$ cat config.mk
export PLATFORM = asap7
export DESIGN_NAME = matmul_job_sched_flat
export DESIGN_NICKNAME = d
export VERILOG_FILES = /design/src/rtl/matmul_pkg.sv /design/src/rtl/matmul_job_sched_if.sv /design/src/rtl/rr_arbiter.sv /design/src/rtl/matmul_job_sched.sv /design/src/flat_wrapper.sv
export SDC_FILE = /design/constraint.sdc
export NUM_CORES = 1
export LEC_CHECK = 0
export ABC_AREA = 1
export BUFFER_PORTS_ARGS = -buffer_cell BUFx2_ASAP7_75t_R
export CAP_MARGIN = 40
export CORE_ASPECT_RATIO = 0.9
export CORE_MARGIN = 1.2
export CORE_UTILIZATION = 59
export CORNER = TC
export DETAILED_ROUTE_END_ITERATION = 16
export GPL_TIMING_DRIVEN = 1
export HOLD_SLACK_MARGIN = 12.0
export PLACE_DENSITY = 0.82
export SYNTH_ARGS = -nofsm -noshare
export SYNTH_HDL_FRONTEND = slang
export SYNTH_SLANG_ARGS = --single-unit
$ cat constraint.sdc
# times in ps, capacitances in fF
create_clock -name clk -period 300 [get_ports clk]
set_input_delay 75 -clock clk [delete_from_list [all_inputs] [get_ports clk]]
set_output_delay 75 -clock clk [all_outputs]
set_load 10 [all_outputs]
$ cat src/rtl/matmul_pkg.sv
// ----------------------------------------------------------------------------
// matmul_pkg
// Shared types and engine sizing for the matmul job scheduler.
//   sched_state_t : scheduler FSM states
//   A, B, C, BITS : default matmul_n engine geometry
//   ENG_LATENCY   : RUN cycles the default engine needs per job
// ----------------------------------------------------------------------------
package matmul_pkg;

    typedef enum logic [1:0] {
        IDLE,
        START,
        RUN,
        REPORT
    } sched_state_t;

    localparam int A    = 16;
    localparam int B    = 32;
    localparam int C    = 24;
    localparam int BITS = 8;

    localparam int ENG_LATENCY = A * C * (B + 1);

endpackage

$ cat src/rtl/matmul_job_sched_if.sv
// ----------------------------------------------------------------------------
// matmul_job_sched_if
// Requester-side job handshake and completion record of the scheduler.
//   req_valid   : per-requester job request
//   req_bank    : per-requester bank select, requester i at [i*BANK_W +: BANK_W]
//   req_ready   : one-hot grant/accept
//   done_valid  : completion record valid
//   done_ready  : completion record accept
//   done_id     : requester of the completed job
//   done_cycles : RUN cycles consumed
//   done_err    : job aborted by timeout
// Modports: master = requesters/consumer, slave = scheduler.
// ----------------------------------------------------------------------------
interface matmul_job_sched_if #(
    parameter int NREQ   = 2,
    parameter int BANK_W = 2,
    parameter int CYC_W  = 16
);

    logic [NREQ-1:0]        req_valid;
    logic [NREQ*BANK_W-1:0] req_bank;
    logic [NREQ-1:0]        req_ready;

    logic                   done_valid;
    logic                   done_ready;
    logic [$clog2(NREQ)-1:0] done_id;
    logic [CYC_W-1:0]       done_cycles;
    logic                   done_err;

    modport master (
        output req_valid, req_bank, done_ready,
        input  req_ready, done_valid, done_id, done_cycles, done_err
    );

    modport slave (
        input  req_valid, req_bank, done_ready,
        output req_ready, done_valid, done_id, done_cycles, done_err
    );

endinterface

$ cat src/rtl/rr_arbiter.sv
// ----------------------------------------------------------------------------
// rr_arbiter
// Combinational round-robin arbiter: grants the first asserted request found
// searching upward from ptr_i with wrap-around.
//   req_i   : request vector
//   ptr_i   : highest-priority index (must be < NREQ)
//   grant_o : one-hot grant, zero when no request
// ----------------------------------------------------------------------------
module rr_arbiter #(
    parameter  int NREQ = 2,
    localparam int PW   = (NREQ > 1) ? $clog2(NREQ) : 1
) (
    input  logic [NREQ-1:0] req_i,
    input  logic [PW-1:0]   ptr_i,
    output logic [NREQ-1:0] grant_o
);

    logic          found;
    logic [PW-1:0] idx;

    always_comb begin
        grant_o = '0;
        found   = 1'b0;
        idx     = '0;
        for (int unsigned i = 0; i < NREQ; i++) begin
            idx = PW'((32'(ptr_i) + i) % NREQ);
            if (!found && req_i[idx]) begin
                grant_o[idx] = 1'b1;
                found        = 1'b1;
            end
        end
    end

endmodule

$ cat src/rtl/matmul_job_sched.sv
// ----------------------------------------------------------------------------
// matmul_job_sched
// Accepts multiply jobs from NREQ requesters (round-robin), resets the shared
// matmul engine to start each job, waits for its valid or a timeout, and
// reports completion with requester id, cycle count and error flag.
//   clk, rst_n : clock, asynchronous active-low reset
//   job        : request/completion handshake (slave modport)
//   eng_rst    : engine synchronous reset, active-high
//   eng_valid  : engine result complete
//   eng_bank   : RAM bank set used by the current job
//   busy       : job in START/RUN/REPORT
// ----------------------------------------------------------------------------
module matmul_job_sched
    import matmul_pkg::*;
#(
    parameter int NREQ    = 2,
    parameter int BANK_W  = 2,
    parameter int CYC_W   = 16,
    parameter int TIMEOUT = 16384
) (
    input  logic               clk,
    input  logic               rst_n,
    matmul_job_sched_if.slave  job,
    output logic               eng_rst,
    input  logic               eng_valid,
    output logic [BANK_W-1:0]  eng_bank,
    output logic               busy
);

    localparam int IDW = $clog2(NREQ);

    sched_state_t     state_q;
    logic [IDW-1:0]   rr_ptr_q;
    logic [IDW-1:0]   rr_ptr_d;
    logic [BANK_W-1:0] eng_bank_q;
    logic [CYC_W-1:0] cnt_q;
    logic [IDW-1:0]   done_id_q;
    logic [CYC_W-1:0] done_cycles_q;
    logic             done_err_q;
    logic             done_valid_q;
    logic             busy_q;
    logic             eng_rst_q;

    logic [NREQ-1:0]  grant;
    logic [IDW-1:0]   grant_id;

    rr_arbiter #(.NREQ(NREQ)) u_arb (
        .req_i   (job.req_valid),
        .ptr_i   (rr_ptr_q),
        .grant_o (grant)
    );

    always_comb begin
        grant_id = '0;
        for (int unsigned i = 0; i < NREQ; i++) begin
            if (grant[i]) grant_id = i[IDW-1:0];
        end
    end

    assign rr_ptr_d = (grant_id == IDW'(NREQ - 1)) ? '0 : grant_id + 1'b1;

    // Gated by rst_n so no grant is offered while reset is held.
    assign job.req_ready = (rst_n && state_q == IDLE) ? grant : '0;

    always_ff @(posedge clk or negedge rst_n) begin
        if (!rst_n) begin
            state_q       <= IDLE;
            rr_ptr_q      <= '0;
            eng_bank_q    <= '0;
            cnt_q         <= '0;
            done_id_q     <= '0;
            done_cycles_q <= '0;
            done_err_q    <= 1'b0;
            done_valid_q  <= 1'b0;
            busy_q        <= 1'b0;
            eng_rst_q     <= 1'b1;
        end else begin
            unique case (state_q)
                IDLE: begin
                    if (|grant) begin
                        eng_bank_q <= job.req_bank[grant_id*BANK_W +: BANK_W];
                        done_id_q  <= grant_id;
                        rr_ptr_q   <= rr_ptr_d;
                        cnt_q      <= '0;
                        busy_q     <= 1'b1;
                        state_q    <= START;
                    end
                end
                START: begin
                    // eng_rst stays high through this edge to reset the engine.
                    eng_rst_q <= 1'b0;
                    state_q   <= RUN;
                end
                RUN: begin
                    // Engine valid wins over a coincident timeout.
                    if (eng_valid) begin
                        done_cycles_q <= cnt_q;
                        done_err_q    <= 1'b0;
                        done_valid_q  <= 1'b1;
                        state_q       <= REPORT;
                    end else if (cnt_q == CYC_W'(TIMEOUT - 1)) begin
                        done_cycles_q <= CYC_W'(TIMEOUT);
                        done_err_q    <= 1'b1;
                        done_valid_q  <= 1'b1;
                        state_q       <= REPORT;
                    end else begin
                        cnt_q <= cnt_q + 1'b1;
                    end
                end
                REPORT: begin
                    if (job.done_ready) begin
                        done_valid_q <= 1'b0;
                        busy_q       <= 1'b0;
                        eng_rst_q    <= 1'b1;
                        state_q      <= IDLE;
                    end
                end
                default: state_q <= IDLE;
            endcase
        end
    end

    assign eng_rst         = eng_rst_q;
    assign eng_bank        = eng_bank_q;
    assign busy            = busy_q;
    assign job.done_valid  = done_valid_q;
    assign job.done_id     = done_id_q;
    assign job.done_cycles = done_cycles_q;
    assign job.done_err    = done_err_q;

endmodule

$ cat src/flat_wrapper.sv
// flat-port wrapper written by rule: the top's interface ports become plain ports
module matmul_job_sched_flat import matmul_pkg::*;
#(
    parameter int NREQ    = 2,
    parameter int BANK_W  = 2,
    parameter int CYC_W   = 16,
    parameter int TIMEOUT = 16384
)
  (clk, rst_n, eng_rst, eng_valid, eng_bank, busy, job_req_valid, job_req_bank, job_done_ready, job_req_ready, job_done_valid, job_done_id, job_done_cycles, job_done_err);
  matmul_job_sched_if #(.NREQ(NREQ), .BANK_W(BANK_W), .CYC_W(CYC_W)) job_i ();
  input  logic clk;
  input  logic rst_n;
  output logic eng_rst;
  input  logic eng_valid;
  output logic [BANK_W-1:0] eng_bank;
  output logic busy;
  input wire logic [$bits(job_i.req_valid)-1:0] job_req_valid;
  input wire logic [$bits(job_i.req_bank)-1:0] job_req_bank;
  input wire logic [$bits(job_i.done_ready)-1:0] job_done_ready;
  output wire logic [$bits(job_i.req_ready)-1:0] job_req_ready;
  output wire logic [$bits(job_i.done_valid)-1:0] job_done_valid;
  output wire logic [$bits(job_i.done_id)-1:0] job_done_id;
  output wire logic [$bits(job_i.done_cycles)-1:0] job_done_cycles;
  output wire logic [$bits(job_i.done_err)-1:0] job_done_err;
  assign job_i.req_valid = job_req_valid;
  assign job_i.req_bank = job_req_bank;
  assign job_i.done_ready = job_done_ready;
  assign job_req_ready = job_i.req_ready;
  assign job_done_valid = job_i.done_valid;
  assign job_done_id = job_i.done_id;
  assign job_done_cycles = job_i.done_cycles;
  assign job_done_err = job_i.done_err;
  matmul_job_sched #(.NREQ(NREQ), .BANK_W(BANK_W), .CYC_W(CYC_W), .TIMEOUT(TIMEOUT)) u_core (.clk(clk), .rst_n(rst_n), .job(job_i), .eng_rst(eng_rst), .eng_valid(eng_valid), .eng_bank(eng_bank), .busy(busy));
endmodule
$ cat asap7_excerpts/config.mk
# Excerpt of asap7/config.mk
# The design's config.mk overrides what is set with ?=.
export DONT_USE_CELLS          = *x1p*_ASAP7* *xp*_ASAP7*
export DONT_USE_CELLS          += SDF* ICG*
export IO_PLACER_H             ?= M4
export IO_PLACER_V             ?= M5
export MIN_ROUTING_LAYER       ?= M2
export MIN_CLK_ROUTING_LAYER   ?= M4
export MAX_ROUTING_LAYER       ?= M7
$ cat asap7_excerpts/tech.lef
# Excerpt of asap7/lef/asap7_tech_1x_201209.lef
LAYER M2
  TYPE ROUTING ;
  DIRECTION HORIZONTAL ;
  WIDTH 0.018 ;
  PITCH 0.045 0.036 ;
END M2
LAYER M3
  TYPE ROUTING ;
  DIRECTION VERTICAL ;
  PITCH 0.036 ;
  WIDTH 0.018 ;
END M3
LAYER M4
  TYPE ROUTING ;
  DIRECTION HORIZONTAL ;
  PITCH 0.048 ;
  WIDTH 0.024 ;
END M4
LAYER M5
  TYPE ROUTING ;
  DIRECTION VERTICAL ;
  PITCH 0.048 ;
  WIDTH 0.024 ;
END M5
LAYER M6
  TYPE ROUTING ;
  DIRECTION HORIZONTAL ;
  PITCH 0.064 ;
  WIDTH 0.032 ;
END M6
LAYER M7
  TYPE ROUTING ;
  DIRECTION VERTICAL ;
  PITCH 0.064 ;
  WIDTH 0.032 ;
  TYPE ROUTING ;
  DIRECTION VERTICAL ;
END M7
# Excerpt of asap7/lef/asap7sc7p5t_28_R_1x_220121a.lef
SITE asap7sc7p5t
  CLASS CORE ;
  SIZE 0.054 BY 0.270 ;
END asap7sc7p5t
$ cat asap7_excerpts/setRC.tcl
# Excerpt of asap7/setRC.tcl
# Resistance in kohm and capacitance in fF, per um of wire. Final timing uses extracted values instead.
set_layer_rc -layer M2 -resistance 4.62311E-02 -capacitance 1.84542E-01
set_layer_rc -layer M3 -resistance 3.63251E-02 -capacitance 1.53955E-01
set_layer_rc -layer M4 -resistance 2.03083E-02 -capacitance 1.89434E-01
set_layer_rc -layer M5 -resistance 1.93005E-02 -capacitance 1.71593E-01
set_layer_rc -layer M6 -resistance 1.18619E-02 -capacitance 1.76146E-01
set_layer_rc -layer M7 -resistance 1.25311E-02 -capacitance 1.47030E-01
set_wire_rc -signal -resistance 3.23151E-02 -capacitance 1.73323E-01
set_wire_rc -clock -resistance 5.13971E-02 -capacitance 1.44549E-01
$ cat asap7_excerpts/cells.lib
/* Parts of the Liberty data used for synthesis and timing (excerpt, values as in the source).
   Cells: for some kinds of gate, the type with the most total area after synthesis of the first
   run. It also covers part of the worst setup path after synthesis of the first run. Delay tables
   are given for some arcs of that path. Further tables are examples, with their first few index
   points only. Units and nominal conditions, the same in each file, are given once. Other cells,
   attributes and tables are omitted. */
/* asap7/lib/NLDM/asap7sc7p5t_INVBUF_RVT_TT_nldm_220122.lib.gz */
library (asap7sc7p5t_INVBUF_RVT_TT_nldm_211120) {
  delay_model : table_lookup;
  capacitive_load_unit (1,ff);
  leakage_power_unit : "1pW";
  time_unit : "1ps";
  voltage_unit : "1V";
  input_threshold_pct_fall : 50;
  input_threshold_pct_rise : 50;
  nom_temperature : 25;
  nom_voltage : 0.7;
  output_threshold_pct_fall : 50;
  output_threshold_pct_rise : 50;
  slew_lower_threshold_pct_fall : 10;
  slew_lower_threshold_pct_rise : 10;
  slew_upper_threshold_pct_fall : 90;
  slew_upper_threshold_pct_rise : 90;
  operating_conditions (PVT_0P7V_25C) {
    process : 1;
    temperature : 25;
    voltage : 0.7;
  }
  lu_table_template (delay_template_7x7_x1) {
    variable_1 : input_net_transition;
    variable_2 : total_output_net_capacitance;
  }
  cell (INVx1_ASAP7_75t_R) {
    area : 0.04374;
    pin (Y) {
      direction : output;
      function : "!A";
      timing () {
        related_pin : "A";
        timing_sense : negative_unate;
        timing_type : combinational;
        cell_rise (delay_template_7x7_x1) {
          index_1 ("5, 10, 20, 40, 80, 160, 320");
          index_2 ("0.72, 1.44, 2.88, 5.76, 11.52, 23.04, 46.08");
          values ( \
            "6.90715, 9.84125, 15.5755, 26.9756, 49.6911, 95.0852, 185.841", \
            "8.69936, 11.6159, 17.3129, 28.738, 51.4415, 96.774, 187.526", \
            "11.5932, 15.2686, 21.1646, 32.4575, 55.0418, 100.506, 191.151", \
            "15.6899, 20.6986, 28.2361, 39.9619, 62.513, 107.798, 198.791", \
            "21.0838, 28.1233, 38.7407, 54.3196, 77.9532, 123.03, 213.516", \
            "28.5652, 38.3047, 53.061, 74.7708, 106.1, 154.007, 243.749", \
            "38.8422, 52.0426, 72.259, 102.852, 146.785, 210.057, 305.864" \
          );
        }
      }
    }
    pin (A) {
      direction : input;
      capacitance : 0.619928;
    }
  }
}
/* asap7/lib/NLDM/asap7sc7p5t_OA_RVT_TT_nldm_211120.lib.gz */
library (asap7sc7p5t_OA_RVT_TT_nldm_211120) {
  cell (OAI22x1_ASAP7_75t_R) {
    area : 0.1458;
    leakage_power () {
      value : 175.944;
    }
    pin (Y) {
      direction : output;
      function : "(!A1 * !A2) + (!B1 * !B2)";
    }
    pin (A1) {
      direction : input;
      capacitance : 1.07027;
    }
    pin (A2) {
      direction : input;
      capacitance : 1.2082;
    }
    pin (B1) {
      direction : input;
      capacitance : 0.978748;
    }
    pin (B2) {
      direction : input;
      capacitance : 1.12179;
    }
  }
}
/* asap7/lib/NLDM/asap7sc7p5t_SEQ_RVT_TT_nldm_220123.lib */
library (asap7sc7p5t_SEQ_RVT_TT_nldm_220123) {
  lu_table_template (delay_template_7x7) {
    variable_1 : input_net_transition;
    variable_2 : total_output_net_capacitance;
  }
  power_lut_template (passive_power_template_7x1) {
    variable_1 : input_transition_time;
  }
  cell (DFFASRHQNx1_ASAP7_75t_R) {
    area : 0.37908;
    leakage_power () {
      value : 288.555;
    }
    pin (QN) {
      direction : output;
      function : "IQN";
      timing () {
        related_pin : "CLK";
        timing_sense : non_unate;
        timing_type : rising_edge;
        cell_fall (delay_template_7x7) {
          index_1 ("5, 10, 20, 40, 80, 160, 320");
          index_2 ("0.72, 1.44, 2.88, 5.76, 11.52, 23.04, 46.08");
          values ( \
            "52.3163, 58.133, 67.2161, 80.6453, 102.26, 141.037, 216.121", \
            "54.0278, 59.8579, 68.9454, 82.3745, 103.994, 142.767, 217.848", \
            "57.3852, 63.2169, 72.3062, 85.7377, 107.359, 146.133, 221.215", \
            "63.0432, 68.8819, 77.9739, 91.4094, 113.046, 151.79, 226.828", \
            "71.2421, 77.1001, 86.1947, 99.6339, 121.274, 160.028, 235.072", \
            "82.509, 88.3227, 97.4044, 110.844, 132.466, 171.227, 246.26", \
            "97.6352, 103.419, 112.47, 125.896, 147.549, 186.348, 261.403" \
          );
        }
      }
    }
    pin (CLK) {
      direction : input;
      capacitance : 0.462899;
      internal_power () {
        when : "(!D * !RESETN * !SETN * !QN)";
        rise_power (passive_power_template_7x1) {
          index_1 ("5, 10, 20");
          values ( \
            "0.267014, 0.264108, 0.259228" \
          );
        }
      }
    }
    pin (D) {
      direction : input;
      capacitance : 0.561679;
    }
    pin (RESETN) {
      direction : input;
      capacitance : 0.73979;
    }
    pin (SETN) {
      direction : input;
      capacitance : 1.07945;
    }
    ff (IQN,IQNN) {
      clear : "!SETN";
      clocked_on : "CLK";
      next_state : "!D";
      preset : "!RESETN";
    }
  }
}
/* asap7/lib/NLDM/asap7sc7p5t_SIMPLE_RVT_TT_nldm_211120.lib.gz */
library (asap7sc7p5t_SIMPLE_RVT_TT_nldm_211120) {
  lu_table_template (delay_template_7x7_x1) {
    variable_1 : input_net_transition;
    variable_2 : total_output_net_capacitance;
  }
  cell (NOR2x1_ASAP7_75t_R) {
    area : 0.08748;
    pin (Y) {
      direction : output;
      function : "(!A * !B)";
      timing () {
        related_pin : "B";
        timing_sense : negative_unate;
        timing_type : combinational;
        cell_fall (delay_template_7x7_x1) {
          index_1 ("5, 10, 20, 40, 80, 160, 320");
          index_2 ("0.72, 1.44, 2.88, 5.76, 11.52, 23.04, 46.08");
          values ( \
            "7.43746, 9.9339, 14.7059, 24.0768, 42.7838, 80.1094, 154.764", \
            "9.06089, 11.5417, 16.4448, 25.7787, 44.5342, 81.8424, 156.466", \
            "11.6821, 14.8341, 19.867, 29.299, 48.0189, 85.2409, 159.968", \
            "15.2783, 19.5744, 26.2043, 36.3938, 55.0684, 92.5107, 166.811", \
            "20.1884, 25.9605, 35.1044, 48.7026, 69.7167, 107.044, 181.205", \
            "26.9752, 34.8514, 47.2917, 66.0905, 94.0984, 135.964, 210.14", \
            "36.3657, 47.0843, 63.6853, 89.4632, 127.108, 184.665, 268.804" \
          );
        }
      }
    }
    pin (A) {
      direction : input;
      capacitance : 1.00136;
    }
    pin (B) {
      direction : input;
      capacitance : 1.01718;
    }
  }
  cell (NOR2x2_ASAP7_75t_R) {
    area : 0.1458;
    leakage_power () {
      value : 164.126;
    }
    pin (Y) {
      direction : output;
      function : "(!A * !B)";
    }
    pin (A) {
      direction : input;
      capacitance : 1.93079;
    }
    pin (B) {
      direction : input;
      capacitance : 2.05083;
    }
  }
}
* Word level (Yosys, flattened, before mapping)
Index checks and enable logic that the tools add are counted.
** Operators by class
- Magnitude comparators :: 4
- Muxes and demuxes :: 34
- Reduce and logical (&&, ||, !) cells :: 19
- Equality and inequality tests :: 9
- $add $sub $neg :: 3
- Bitwise gates (word level) :: 1
- Shift operators :: 1
** Operator list (count)
- 2-to-1 mux 16 bit :: 5
- one-hot mux 16 bit (2 select lines) :: 1
- adder 16 x 1 -> 16 bit, second input constant :: 1
- equality test 16 x 14 -> 1 bit, second input constant :: 1
- 2-to-1 mux 1 bit :: 15
- 2-to-1 mux 2 bit :: 7
- nonzero test 2 bit :: 5
- AND reduction 3 bit :: 3
- inequality test 2 bit, second input constant :: 4
- one-hot mux 2 bit (4 select lines) :: 1
- one-hot mux 1 bit (2 select lines) :: 3
- AND reduction 2 bit :: 3
- equality test 2 bit, second input constant :: 2
- logical AND 1 bit :: 4
- < comparator 1 x 2 -> 1 bit, second input constant :: 2
- AND reduction 4 bit :: 1
- variable part select 4 x 3 -> 2 bit :: 1
- inequality test 3 x 2 -> 1 bit, second input constant :: 1
- adder 1 bit, second input constant :: 2
- demux 1 bit (select 1 bit) :: 2
- equality test 2 x 1 -> 1 bit, second input constant :: 1
- >= comparator 1 bit, second input constant :: 2
- zero test 2 bit :: 1
- OR 2 bit :: 1
- other kinds (2) :: 2
** Word-level totals
- Bits of input ports :: 10
- Word-level logic and storage cells :: 81
- Flip-flop bits (word level) :: 42

* Logic depth before layout (Yosys ltp)
Gate-level depths: netlist of the first run.
- Depth after elaboration :: 10
- Depth in mapped cells :: 10
- Gate-level depth less buffers :: 7

* By module
From an unflattened synthesis of the first run, not the netlist that was laid out.
** Second synthesis, totals
- Cell total of the unflattened synthesis :: 267
- Area, all modules :: 37.237 um2
** Modules (own cells, without submodules)
- matmul_job_sched :: cells each 262, area an instance 36.829 um2, instances 1
- rr_arbiter :: cells each 5, area an instance 0.408 um2, instances 1

* Least setup slack after synthesis of the first run
No wires, ideal clock.
- Kind :: register to register
- Start :: register u_core.state_q[0]
- End :: register u_core.done_cycles_q[0], in the netlist u_core.job.done_cycles[0]
- Clock period less this slack :: 285.2 ps
- Library setup time :: 26.8 ps
- Stages on the path, launching flop included :: 7
- Buffers on the path :: 1
- Arrival :: 258.4 ps
- Path slack :: 14.8 ps
- Cells stage by stage :: DFFASRHQNx1 -> INVx1 -> NOR2x1 -> INVx2 -> NOR2x1 -> BUFx6f -> OAI22x1
** On the way
- Longest elaborated chain between the ends :: 2
** RTL lines
- start, declared :: line matmul_job_sched.sv:32 : sched_state_t state_q;
- start signal, assigned :: line matmul_job_sched.sv:67 : state_q <= IDLE;
- start signal, assigned :: line matmul_job_sched.sv:86 : state_q <= START;
- start signal, assigned :: line matmul_job_sched.sv:92 : state_q <= RUN;
- equality test 2 bit :: line matmul_job_sched.sv:78 : unique case (state_q)
- AND reduction 2 bit (no line)
- end signal, assigned :: line matmul_job_sched.sv:97 : done_cycles_q <= cnt_q;
- end signal, assigned :: line matmul_job_sched.sv:102 : done_cycles_q <= CYC_W'(TIMEOUT);
- end, declared :: line matmul_job_sched.sv:38 : logic [CYC_W-1:0] done_cycles_q;
Every way passes these cells.
A chain may end at the register's enable or synchronous reset.

* Worst setup path in the final report of the first run
- Start :: register u_core.state_q[0]
- End :: output port job_req_ready[0]
** On the way
- Longest elaborated chain between the ends :: 3
** RTL lines
- zero test 2 bit :: line matmul_job_sched.sv:63 : assign job.req_ready = (rst_n && state_q == IDLE) ? grant : '0;
- logical AND 1 bit :: line matmul_job_sched.sv:63
- 2-to-1 mux 2 bit :: line matmul_job_sched.sv:63
- end, declared :: line flat_wrapper.sv:20 : output wire logic [$bits(job_i.req_ready)-1:0] job_req_ready;
Every way passes these cells.

* Use of the excerpt's cells after synthesis of the first run
** Instances and area
- DFFASRHQNx1 :: count 42, area of all instances 15.921 um2
- NOR2x2 :: count 25, area of all instances 3.645 um2
- NOR2x1 :: count 27, area of all instances 2.362 um2
- OAI22x1 :: count 15, area of all instances 2.187 um2
- INVx1 :: count 48, area of all instances 2.100 um2
- types not in the excerpt (25) :: count 108, area of all instances 12.437 um2
- total :: count 265, area of all instances 38.652 um2

* Slew, load and delay along the worst setup path after synthesis of the first run
No wires, ideal clock.
** Start of the path
- Kind :: register to register
- Launch clock arrival :: 0.0 ps
** Arcs
- DFFASRHQNx1 :: arc CLK to QN, edges rise to fall, input slew 0.0 ps, fanout 6, load capacitance 3.83 fF, cell delay 69.9 ps, arrival at the output 69.9 ps
- INVx1 :: arc A to Y, edges fall to rise, input slew 44.2 ps, fanout 5, load capacitance 3.62 fF, cell delay 32.5 ps, arrival at the output 102.4 ps
- NOR2x1 :: arc B to Y, edges rise to fall, input slew 40.7 ps, fanout 5, load capacitance 3.36 fF, cell delay 28.1 ps, arrival at the output 130.5 ps
- INVx2 :: arc A to Y, edges fall to rise, input slew 31.4 ps, fanout 9, load capacitance 9.24 fF, cell delay 31.8 ps, arrival at the output 162.3 ps
- NOR2x1 :: arc A to Y, edges rise to fall, input slew 45.2 ps, fanout 8, load capacitance 7.68 fF, cell delay 45.9 ps, arrival at the output 208.1 ps
- BUFx6f :: arc A to Y, edges fall to fall, input slew 61.0 ps, fanout 10, load capacitance 10.70 fF, cell delay 37.5 ps, arrival at the output 245.6 ps
- OAI22x1 :: arc A1 to Y, edges fall to rise, input slew 18.5 ps, fanout 1, load capacitance 0.56 fF, cell delay 12.8 ps, arrival at the output 258.4 ps
** At the end point
- Arrival :: 258.4 ps
- Required time :: 273.2 ps
- Path slack :: 14.8 ps

==> results of run 1 <==
==> sequential cells by signal, indices dropped and copies added (netlist names) <==
name / cells
u_core.job.done_cycles: 16
u_core.rr_ptr_q: 1
u_core.eng_bank: 2
u_core.job.done_id: 1
u_core.job.done_err: 1
u_core.eng_rst: 1
u_core.busy: 1
u_core.state_q: 2
u_core.job.done_valid: 1
u_core.cnt_q: 16
==> synth_stat cells <==
master	n	share of area, %
AND2x2	7	1.6
AND3x1	8	1.8
AO21x1	8	1.8
AO221x1	2	0.75
AO32x1	1	0.30
AOI211x1	1	0.45
AOI21x1	8	2.4
AOI22x1	1	0.38
BUFx12f	1	0.68
BUFx2	2	0.38
BUFx3	4	0.91
BUFx4f	2	0.60
BUFx6f	3	1.1
DFFASRHQNx1	42	41
INVx1	48	5.4
INVx2	2	0.30
NAND2x1	16	3.6
NAND2x2	5	1.9
NAND3x1	3	1.2
NOR2x1	27	6.1
NOR2x2	25	9.4
NOR3x1	16	6.6
OA211x2	1	0.30
OA21x2	4	1.1
OAI21x1	7	2.1
OAI22x1	15	5.7
OR3x1	2	0.45
TIEHIx1	1	0.11
XNOR2x2	1	0.41
XOR2x2	2	0.83
==> power groups by stage <==
stage | registers, mW | clock network (mW) | logic, mW
global placement | 0.320 | 0 | 0.675
finish | 0.311 | 0.0784 | 0.696
floorplan | 0.321 | 0 | 0.573
global route | 0.315 | 0.0825 | 0.727
detailed placement | 0.322 | 0 | 0.679
CTS | 0.312 | 0.0785 | 0.691
==> how the worst max path moves through the flow <==
stage,startpoint,to,slack (ps),cells past startpoint
finish,u_core.state_q[0]$_DFFE_PN0P_,job_req_ready[0],9,3
floorplan,u_core.state_q[0]$_DFFE_PN0P_,u_core.job.done_cycles[0]$_DFFE_PN0P_,15,6
CTS,u_core.state_q[0]$_DFFE_PN0P_,job_req_ready[0],-4,3
global placement,job_req_valid[1],job_req_ready[1],23,6
global route,u_core.state_q[0]$_DFFE_PN0P_,job_req_ready[0],-0.01,3
detailed placement,job_req_valid[1],job_req_ready[1],20,6
==> cell usage in the layout (no fill, tap or decap), drive strengths merged <==
cell / instances
AOI211: 1
OA211: 1
INV: 52
OA21: 4
NOR2: 52
AO21: 8
AOI22: 1
XNOR2: 1
AND2: 7
AO221: 2
OAI22: 15
AND3: 8
OAI21: 7
OR3: 2
AO32: 1
BUF: 67
DFFASRHQN: 42
XOR2: 2
AOI21: 8
NOR3: 16
TIEHI: 42
NAND3: 3
NAND2: 21
==> cell type report <==
type	instances	area, um2	area share (%)
Multi-Input combinational cell	160	19.04	41.11
Sequential cell	42	15.92	34.37
Timing Repair Buffer	61	5.132	11.08
Inverter	50	2.216	4.784
Tie cell	42	1.837	3.966
Tap cell	54	1.575	3.399
Clock buffer	6	0.4374	0.9443
Clock inverter	2	0.1604	0.3462
==> kinds of logic after synthesis <==
family,count (synthesis)
compound gates,48
xor+xnor,3
buf+inv,62
flops,42
other cells,1
simple gates,109
==> metal layers <==
metal	vias up	GRT usage, %	share of wire [%]
M1	984	-	-
M2	1409	18.41	41
M3	154	14.36	46
M4	24	1.754	8.7
M5	0	2.156	4.0
M6	0	0	0
M7	-	0	0
==> per-stage QoR <==
step	cells	hold slack [ps]
finish	417	39.11
global route	417	34.62
CTS	414	37.69
detailed placement	404	56.23
global placement	404	55.91
floorplan	306	48.33
==> critical path, cell delays in order, from the launching register on <==
cell,delay [ps]
DFFASRHQNx1,76
AND3x1,25
OA211x2,37
BUFx6f,24
==> timing repair <==
item	CTS	global route
cloned	0	0
pin swaps	1	2
endpoints found under the setup margin	2	2
gates resized for setup	4	1
setup buffers	2	3
==> metrics.csv, run 1 <==
metric,value,unit
worstSetupStartpointType,flop,
clock.fmax,3440,MHz
drt-vias-per-instance,6.165,
syn-cell-area,38.65,um2
gp_congestion,0.5629,
die_w,10.93,um
overflow,0,
crit_fanout,4,
cap_violations,0,
p_leak,30.38,nW
synth_cell_type_count,30,
crit_arrival,216,ps
clkPwrFrac,7.2,%
max-slew-margin-rel,60.10,%
final_cell_area,46.32,um2
fp.dieH,10.08,um
core,61.80,um2
ff2ff_path_depth,8,
finalMaxSlewViolations,0,
wl_m4,56,um
fin_util,74.95,%
synth_compound_area_share,15.24,%
place_ws,20.33,ps
fin_skew,6.283,ps
cts_buffers,5,
grt_pass1_wl,1087,um
worstPathRequired,225,ps
cts_tree,done,
ios,35,
rsz0062_at_grt,yes,
synth-simple-area-share,32.78,%
drt-total-wl,645,um
synth_comb_area_leader,simple AND/OR/NAND/NOR gates,
fill_cells,319,
setup_viol,0,
clock_sinks,42,
power_density,23430,nW/um2
path_class,flop to output port,
peakVddDrop,6.132,mV
final_layout_size_suffix_gt1_share,31.96,%
clk_latency,55,ps
antennaDiodeCount,0,
internal_power,511.2,uW
route.vias.total,2571,
p_sw,574.1,uW
worst_pin_slew,127.7,ps
power_frac_seq,28.6,%
start_util,62.54,%
seq_area_frac_synth,41.19,%
worstReg2RegStart,u_core.cnt_q[1]$_DFFE_PN0P_,
port_buffers,34,
hold_buffers,0,
timing.rr.end,u_core.job.done_cycles[2]$_DFFE_PN0P_,
synthCells,265,
layout_min_cycle_time,290.7,ps
drcViolationCount,0,
min_from,job_req_bank[3],
drtPass1Iterations,2,
cts_buffer_depth,2,
grt_max_degree,43,
grtUsageTotal,7.518,%
hp-class,input pin to flop,
finalCritPeriodShare,96.91,%
avgSynthCellArea,0.1459,um2
end_kind,output port,
wl_m2,262,um
setup_tns,0,ps
yosysWarnings,1,
holdPathEnd,u_core.eng_bank[1]$_DFFE_PN0P_,
area_growth,19.84,%
cts.reportedPaths.clkPinSlew,37,ps
dr_wl_m3,299,um
ant_nets,0,
hold_path_depth,2,
r2r_setup_slack,22,ps
place_hpwl,519,um
die-area,110.2,um2
cts_root_buf,BUFx2,
nets,372,
grt_pass1_vias,2363,
synthAdderAreaFrac,0,%
comb_power_share,64.2,%
p_total,1.085,mW
drt_iter0_drc,70,
fin_ws,9.273,ps
rows,27,
placed_area,45.17,um2
hold_violations,0,
synth_xor_xnor_area_share,1.245,%
avgRoutedWirePerCell,1.547,um
switching_share,52.90,%
synth_seq_cells,42,
status,"complete, no violations",
htree_levels,2,
Note: power is estimated with default switching activity, not from simulation.
==> inputs of run 2 (changes only) <==
--- a/config.mk
+++ b/config.mk
@@ -10,12 +10,14 @@
 export CAP_MARGIN = 40
 export CORE_ASPECT_RATIO = 0.9
 export CORE_MARGIN = 1.2
-export CORE_UTILIZATION = 59
+export CORE_UTILIZATION = 50
 export CORNER = TC
 export DETAILED_ROUTE_END_ITERATION = 16
 export GPL_TIMING_DRIVEN = 1
 export HOLD_SLACK_MARGIN = 12.0
-export PLACE_DENSITY = 0.82
+export PLACE_DENSITY = 0.72
 export SYNTH_ARGS = -nofsm -noshare
 export SYNTH_HDL_FRONTEND = slang
+export SYNTH_HIERARCHICAL = 1
+export SYNTH_MINIMUM_KEEP_SIZE = 0
 export SYNTH_SLANG_ARGS = --single-unit
==> metrics.csv, run 2 <==
metric,value,unit,change
wl_m2,268,um,+2.3%
route.vias.total,2456,,-4.5%
synth_top_area_share,42.76,%,+1.6 points
crit_path_max_incr_delay,76,ps,about the same
drt-vias-per-instance,5.834,,-5.4%
yosysTopAreaCell,DFFASRHQNx1,,
end_kind,output port,,
cp_slowest_cell,DFFASRHQNx1,,
rows,29,,+7.4%
crit_fanout,2,,-2
p_sw,422.9,uW,-26%
synth_async_sr_flop_share,100.0,%,unchanged
max-slew-margin-rel,57.20,%,-2.9 points
overflow,0,,unchanged
internal_power,399.4,uW,-22%
die-area,121.7,um2,+10%
setup_viol,1,,+1
synth_common_cells,"INVx1 (48), DFFASRHQNx1 (42), NAND2x1 (26), NOR2x1 (26), OAI21x1 (21)",,
ant_nets,0,,unchanged
p_leak,31.57,nW,+3.9%
peakVddDrop,4.807,mV,-22%
fin_util,63.93,%,-11 points
cts_buffers,5,,unchanged
grt_pass1_vias,2328,,-1.5%
synth_cell_type_count,28,,-6.7%
area_growth,21.22,%,
fin_skew,5.931,ps,-0.3517 ps
gp_congestion,0.5432,,-3.5%
drt_iter0_drc,73,,+4.3%
setup_tns,-0.7762,ps,-0.7762 ps
final_cell_area,45.14,um2,-2.5%
rsz0062_at_grt,yes,,
worstPathRequired,225,ps,about the same
path_class,flop to output port,,
nets,373,,+0.27%
placed_area,43.80,um2,-3.0%
power_density,18220,nW/um2,-22%
avgSynthCellArea,0.1395,um2,-4.4%
start_util,52.74,%,-9.8 points
fin_cells,421,,+0.96%
comb_power_share,58.7,%,-5.5 points
ys.flop_type,DFFASRHQNx1,,
core,70.61,um2,+14%
finalCritPeriodShare,100.3,%,+3.3 points
ios,35,,unchanged
place_hpwl,507.9,um,-2.1%
drcViolationCount,0,,unchanged
most-common-layout-cells,"INVx1 (47), DFFASRHQNx1 (42), TIEHIx1 (42)",,
synthCells,267,,+0.75%
finalMaxSlewViolations,0,,unchanged
cts_tree,done,,
clock.fmax,3325,MHz,-3.3%
synth_area_leaders,"DFFASRHQNx1 (43%), OAI21x1 (6.6%), NAND2x1 (6.1%), NOR2x1 (6.1%), OAI22x1 (5.9%)",,
placed_cells,408,,+0.99%
status,"finished, violations left",,
yosysWarnings,34,,+33
grtUsageTotal,6.869,%,-0.65 points
worst_pin_slew,137.0,ps,+9.304 ps
path_common_cell,INVx2,,
antennaDiodeCount,0,,unchanged
clkPwrFrac,10.0,%,+2.8 points
cts_root_buf,BUFx2,,
clk_latency,55,ps,about the same
fill_cells,413,,+29%
final_layout_size_suffix_gt1_share,27.82,%,-4.1 points
crit_arrival,226,ps,+10 ps
cap_violations,0,,unchanged
power_frac_seq,31.3,%,+2.7 points
syn-cell-area,37.24,um2,-3.7%
hold_violations,0,,unchanged
layout_min_cycle_time,300.8,ps,+10.05 ps
fp.dieH,10.59,um,+5.0%
worstPathCellList,"INVx2, INVx2, AOI21x1, AND3x1, BUFx6f",,
synth_seq_cells,42,,unchanged
fin_ws,-0.7762,ps,-10.05 ps
clock_sinks,42,,unchanged
layout_commonest_cell,INVx1,,
hp-class,input pin to async pin,,
drtPass1Iterations,3,,+1
die_w,11.50,um,+5.2%
grt_max_degree,42,,-2.3%
drt-total-wl,647,um,+0.31%
htree_levels,2,,unchanged
switching_share,51.43,%,-1.5 points
yosysMostFrequentCell,INVx1,,
violations,negative setup slack,,
seq_area_frac_synth,42.76,%,+1.6 points
cts_buffer_depth,2,,unchanged
dr_wl_m3,317,um,+6.0%
wl_m4,50,um,-11%
cts.reportedPaths.clkPinSlew,39,ps,+2 ps
avgRoutedWirePerCell,1.537,um,-0.64%
port_buffers,34,,unchanged
grt_pass1_wl,1082,um,-0.46%
worstSetupStartpointType,flop,,
p_total,822.3,uW,-24%
-- run 2: cell count changes in the layout (fill, tap and decap cells not counted), moves of 2 or more --
cell	before	now
BUFx3	24	26
NAND3x1	3	6
NOR2x2	25	6
AO221x1	2	0
NAND2x1	16	26
NOR3x1	16	4
INVx2	2	5
AND3x1	8	11
NAND2x2	5	3
OAI21x1	7	21
AOI21x1	8	12
-- run 2: power by group through the flow --
stage	Sequential, mW	Combinational [mW]	Clock, mW
after floorplan	0.263	0.386	0
after global placement	0.264	0.469	0
after detailed placement	0.265	0.471	0
after CTS	0.258	0.484	0.0834
after global routing	0.261	0.503	0.0881
final	0.258	0.483	0.0820
-- run 2: worst paths after layout --
path                                                        start                                endpoint  slack, ps  depth (start not counted)
max                                   u_core/rr_ptr_q$_DFFE_PN0P_                        job_req_ready[1]       -0.8                          5
min reg2reg                u_core/job.done_cycles[10]$_DFFE_PN0P_  u_core/job.done_cycles[10]$_DFFE_PN0P_         54                          1
max reg2reg                           u_core/rr_ptr_q$_DFFE_PN0P_             u_core/cnt_q[4]$_DFFE_PN0P_          7                         10
min in group clk                                   job_done_ready           u_core/state_q[0]$_DFFE_PN0P_         37                          3
max in group asynchronous                                   rst_n              u_core/eng_rst$_DFFE_PN1P_        188                          2
min                                                         rst_n             u_core/rr_ptr_q$_DFFE_PN0P_         24                          2
-- run 2: cell families (layout without fill, tap and decap cells) --
| group | after synthesis | in the layout | synth area share [%] |
|---|---|---|---|
| AOI/OAI and AO/OA | 60 | 60 | 19.30 |
| other | 1 | 42 | 0.1175 |
| xor gates and xnor gates | 5 | 5 | 2.153 |
| and+or+nand+nor | 92 | 92 | 25.53 |
| DFF | 42 | 42 | 42.76 |
| buffers and inverters | 67 | 122 | 10.14 |
-- run 2: routing by layer --
| metal | GRT usage [%] | vias to the layer above | part of all wire [%] |
|---|---|---|---|
| M1 | - | 979 | - |
| M2 | 15.84 | 1364 | 41 |
| M3 | 13.77 | 95 | 49 |
| M4 | 2.354 | 18 | 7.7 |
| M5 | 1.443 | 0 | 1.7 |
| M6 | 0 | 0 | 0 |
| M7 | 0 | - | 0 |
-- run 2: timing repair --
item | in CTS | in global routing
hold buffers | 1 | 0
pin swaps | 2 | 4
endpoints found under the hold margin | 1 | 0
endpoints found under the setup margin | 2 | 3
resized for setup | 7 | 0
setup buffers | 3 | 3
cloned | 0 | 0
-- run 2: per-stage QoR --
stage               hold WS [ps]  setup WS [ps]
global placement           55.91          18.33
detailed placement         56.36          10.10
CTS                        23.70         -1.149
finish                     23.69        -0.7762
floorplan                  48.33         -1.054
global route               20.66         -8.309
-- run 2: layout make-up --
type                    count  area, um2  area share [%]
flip-flops and latches     42      15.92           35.27
tie cells                  42      1.837           4.070
repair buffers             62      5.118           11.34
clock buffers               6     0.5395           1.195
well taps                  58      1.691           3.747
inverters                  53      2.464           5.459
multi-input cells         157      17.50           38.76
clock inverters             1    0.07290          0.1615
-- run 2: worst max-delay path, delay by kind of cell (launching register included) --
family	cells	cell delay, ps
buffers and inverters	3	51
flip-flops	1	76
AO/OA/AOI/OAI	1	14
AND/OR/NAND/NOR	1	29
==> inputs of run 3 (changes only) <==
--- a/config.mk
+++ b/config.mk
@@ -15,7 +15,7 @@
 export DETAILED_ROUTE_END_ITERATION = 16
 export GPL_TIMING_DRIVEN = 1
 export HOLD_SLACK_MARGIN = 12.0
-export PLACE_DENSITY = 0.72
+export PLACE_DENSITY = 0.74
 export SYNTH_ARGS = -nofsm -noshare
 export SYNTH_HDL_FRONTEND = slang
 export SYNTH_HIERARCHICAL = 1
==> constraint.sdc (replaced) <==
# times in ps, capacitances in fF
create_clock -name clk -period 240 [get_ports clk]
set_input_delay 60 -clock clk [delete_from_list [all_inputs] [get_ports clk]]
set_output_delay 60 -clock clk [all_outputs]
set_load 10 [all_outputs]
==> metrics.csv, run 3 (synthesis gave the netlist of run 2 again) <==
metric,value,unit,change
status,"finished, violations left",,
violations,negative setup slack,,
hp-class,input pin to async pin,,
drtPass1Iterations,3,,unchanged
die_w,11.50,um,unchanged
die-area,121.7,um2,unchanged
crit_fanout,2,,unchanged
avgRoutedWirePerCell,1.547,um,+0.66%
cts_buffer_depth,2,,unchanged
most-common-layout-cells,"BUFx3 (78), INVx1 (45), DFFASRHQNx1 (42), TIEHIx1 (42), BUFx2 (26)",,
fin_skew,5.803,ps,-0.1284 ps
top_layer,M5,,
cts.reportedPaths.clkPinSlew,40,ps,about the same
worstSetupStartpointType,flop,,
peakVddDrop,6.216,mV,+29%
placed_cells,431,,+5.6%
end_kind,output port,,
hold_violations,0,,unchanged
clk_latency,55,ps,about the same
finalCritPeriodShare,117.9,%,
rows,29,,unchanged
cts_root_buf,BUFx2,,
fin_util,71.65,%,+7.7 points
start_util,52.74,%,unchanged
ios,35,,unchanged
cts_tree,done,,
drt_iter0_drc,48,,-34%
port_buffers,34,,unchanged
worst_pin_slew,101.5,ps,-35.51 ps
gp_congestion,0.5399,,-0.61%
drt-vias-per-instance,5.857,,+0.40%
core,70.61,um2,unchanged
placed_area,46.28,um2,+5.7%
setup_tns,-265.5,ps,-264.7 ps
grt_pass1_vias,2569,,+10%
area_growth,35.87,%,
drt-total-wl,724,um,+12%
p_total,1.154,mW,+40%
path_class,flop to output port,,
ant_nets,0,,unchanged
overflow,0,,unchanged
grtUsageTotal,7.359,%,+0.49 points
power_density,22800,nW/um2,+25%
final_layout_size_suffix_gt1_share,39.27,%,+11 points
cts_buffers,5,,unchanged
nets,419,,+12%
grt_max_degree,34,,-19%
clock.fmax,3535,MHz,
rsz0062_at_grt,yes,,
fin_cells,468,,+11%
cap_violations,0,,unchanged
layout_commonest_cell,BUFx3,,
place_hpwl,543.8,um,+7.1%
wl_m2,272,um,+1.5%
ff2ff_path_depth,8,,-2
clock_sinks,42,,unchanged
fp.dieH,10.59,um,unchanged
hold_buffers,0,,-1
final_cell_area,50.59,um2,+12%
p_leak,42.07,nW,+33%
route.vias.total,2741,,+12%
fill_cells,363,,-12%
setup_viol,34,,+33
fin_ws,-42.89,ps,-42.11 ps
drcViolationCount,0,,unchanged
layout_min_cycle_time,282.9,ps,
finalMaxSlewViolations,0,,unchanged
worstPathRequired,180,ps,-45 ps
crit_arrival,223,ps,-3 ps
htree_levels,2,,unchanged
max-slew-margin-rel,68.29,%,+11 points
dr_wl_m3,362,um,+14%
grt_pass1_wl,1169,um,+8.0%
antennaDiodeCount,0,,unchanged
wl_m4,71,um,+42%
[run 3: routing by layer]
| layer | vias to the layer above | global-route usage [%] |
|---|---|---|
| M1 | 1071 | - |
| M2 | 1493 | 17.30 |
| M3 | 157 | 14.56 |
| M4 | 20 | 2.096 |
| M5 | 0 | 1.855 |
| M6 | 0 | 0 |
| M7 | - | 0 |
[run 3: path summary, 6_finish.rpt]
check	start	endpoint	slack, ps
setup / recovery	u_core/rr_ptr_q$_DFFE_PN0P_	job_req_ready[1]	-43
hold / removal	rst_n	u_core/rr_ptr_q$_DFFE_PN0P_	14
setup reg to reg	u_core/cnt_q[7]$_DFFE_PN0P_	u_core/cnt_q[6]$_DFFE_PN0P_	-11
hold reg to reg	u_core/job.done_cycles[12]$_DFFE_PN0P_	u_core/job.done_cycles[12]$_DFFE_PN0P_	66
max in group asynchronous	rst_n	u_core/eng_rst$_DFFE_PN1P_	153
min in group clk	job_done_ready	u_core/state_q[0]$_DFFE_PN0P_	25
[run 3: area by class of cell]
| cell class | count | area [um2] | area share, % |
|---|---|---|---|
| multi-input combinational | 157 | 18.23 | 36.02 |
| sequential | 42 | 15.92 | 31.47 |
| timing repair buffer | 107 | 9.667 | 19.11 |
| inverter | 53 | 2.566 | 5.072 |
| tie | 42 | 1.837 | 3.631 |
| tap | 58 | 1.691 | 3.343 |
| clock buffer | 7 | 0.5103 | 1.009 |
| timing repair inverter | 1 | 0.1021 | 0.2017 |
| clock inverter | 1 | 0.07290 | 0.1441 |
[run 3: where the power goes]
group	leakage [nW]	switching, mW	total, mW	internal, mW
Combinational	35.0	0.457	0.741	0.284
Clock	0.554	0.0679	0.0991	0.0312
Sequential	6.52	0.0443	0.314	0.269
[run 3: critical path, cell delays in order, from the launching register on]
cell	delay, ps
DFFASRHQNx1	73
INVx2	16
INVx2	8
AOI21x1	15
AND3x2	31
BUFx6f	23
[run 3: stage by stage]
step | hold WS (ps) | worst slack (ps)
after floorplan | 33.33 | -61.05
after global placement | 55.85 | 1.261
after detailed placement | 56.18 | -2.117
after CTS | 15.49 | -41.46
after global routing | 13.63 | -50.74
final | 14.38 | -42.89
[run 3: timing repair]
item,CTS,global route
cloned,1,1
endpoints found under the setup margin,37,56
setup buffers,18,12
gates resized for setup,17,21
pin swaps,28,21
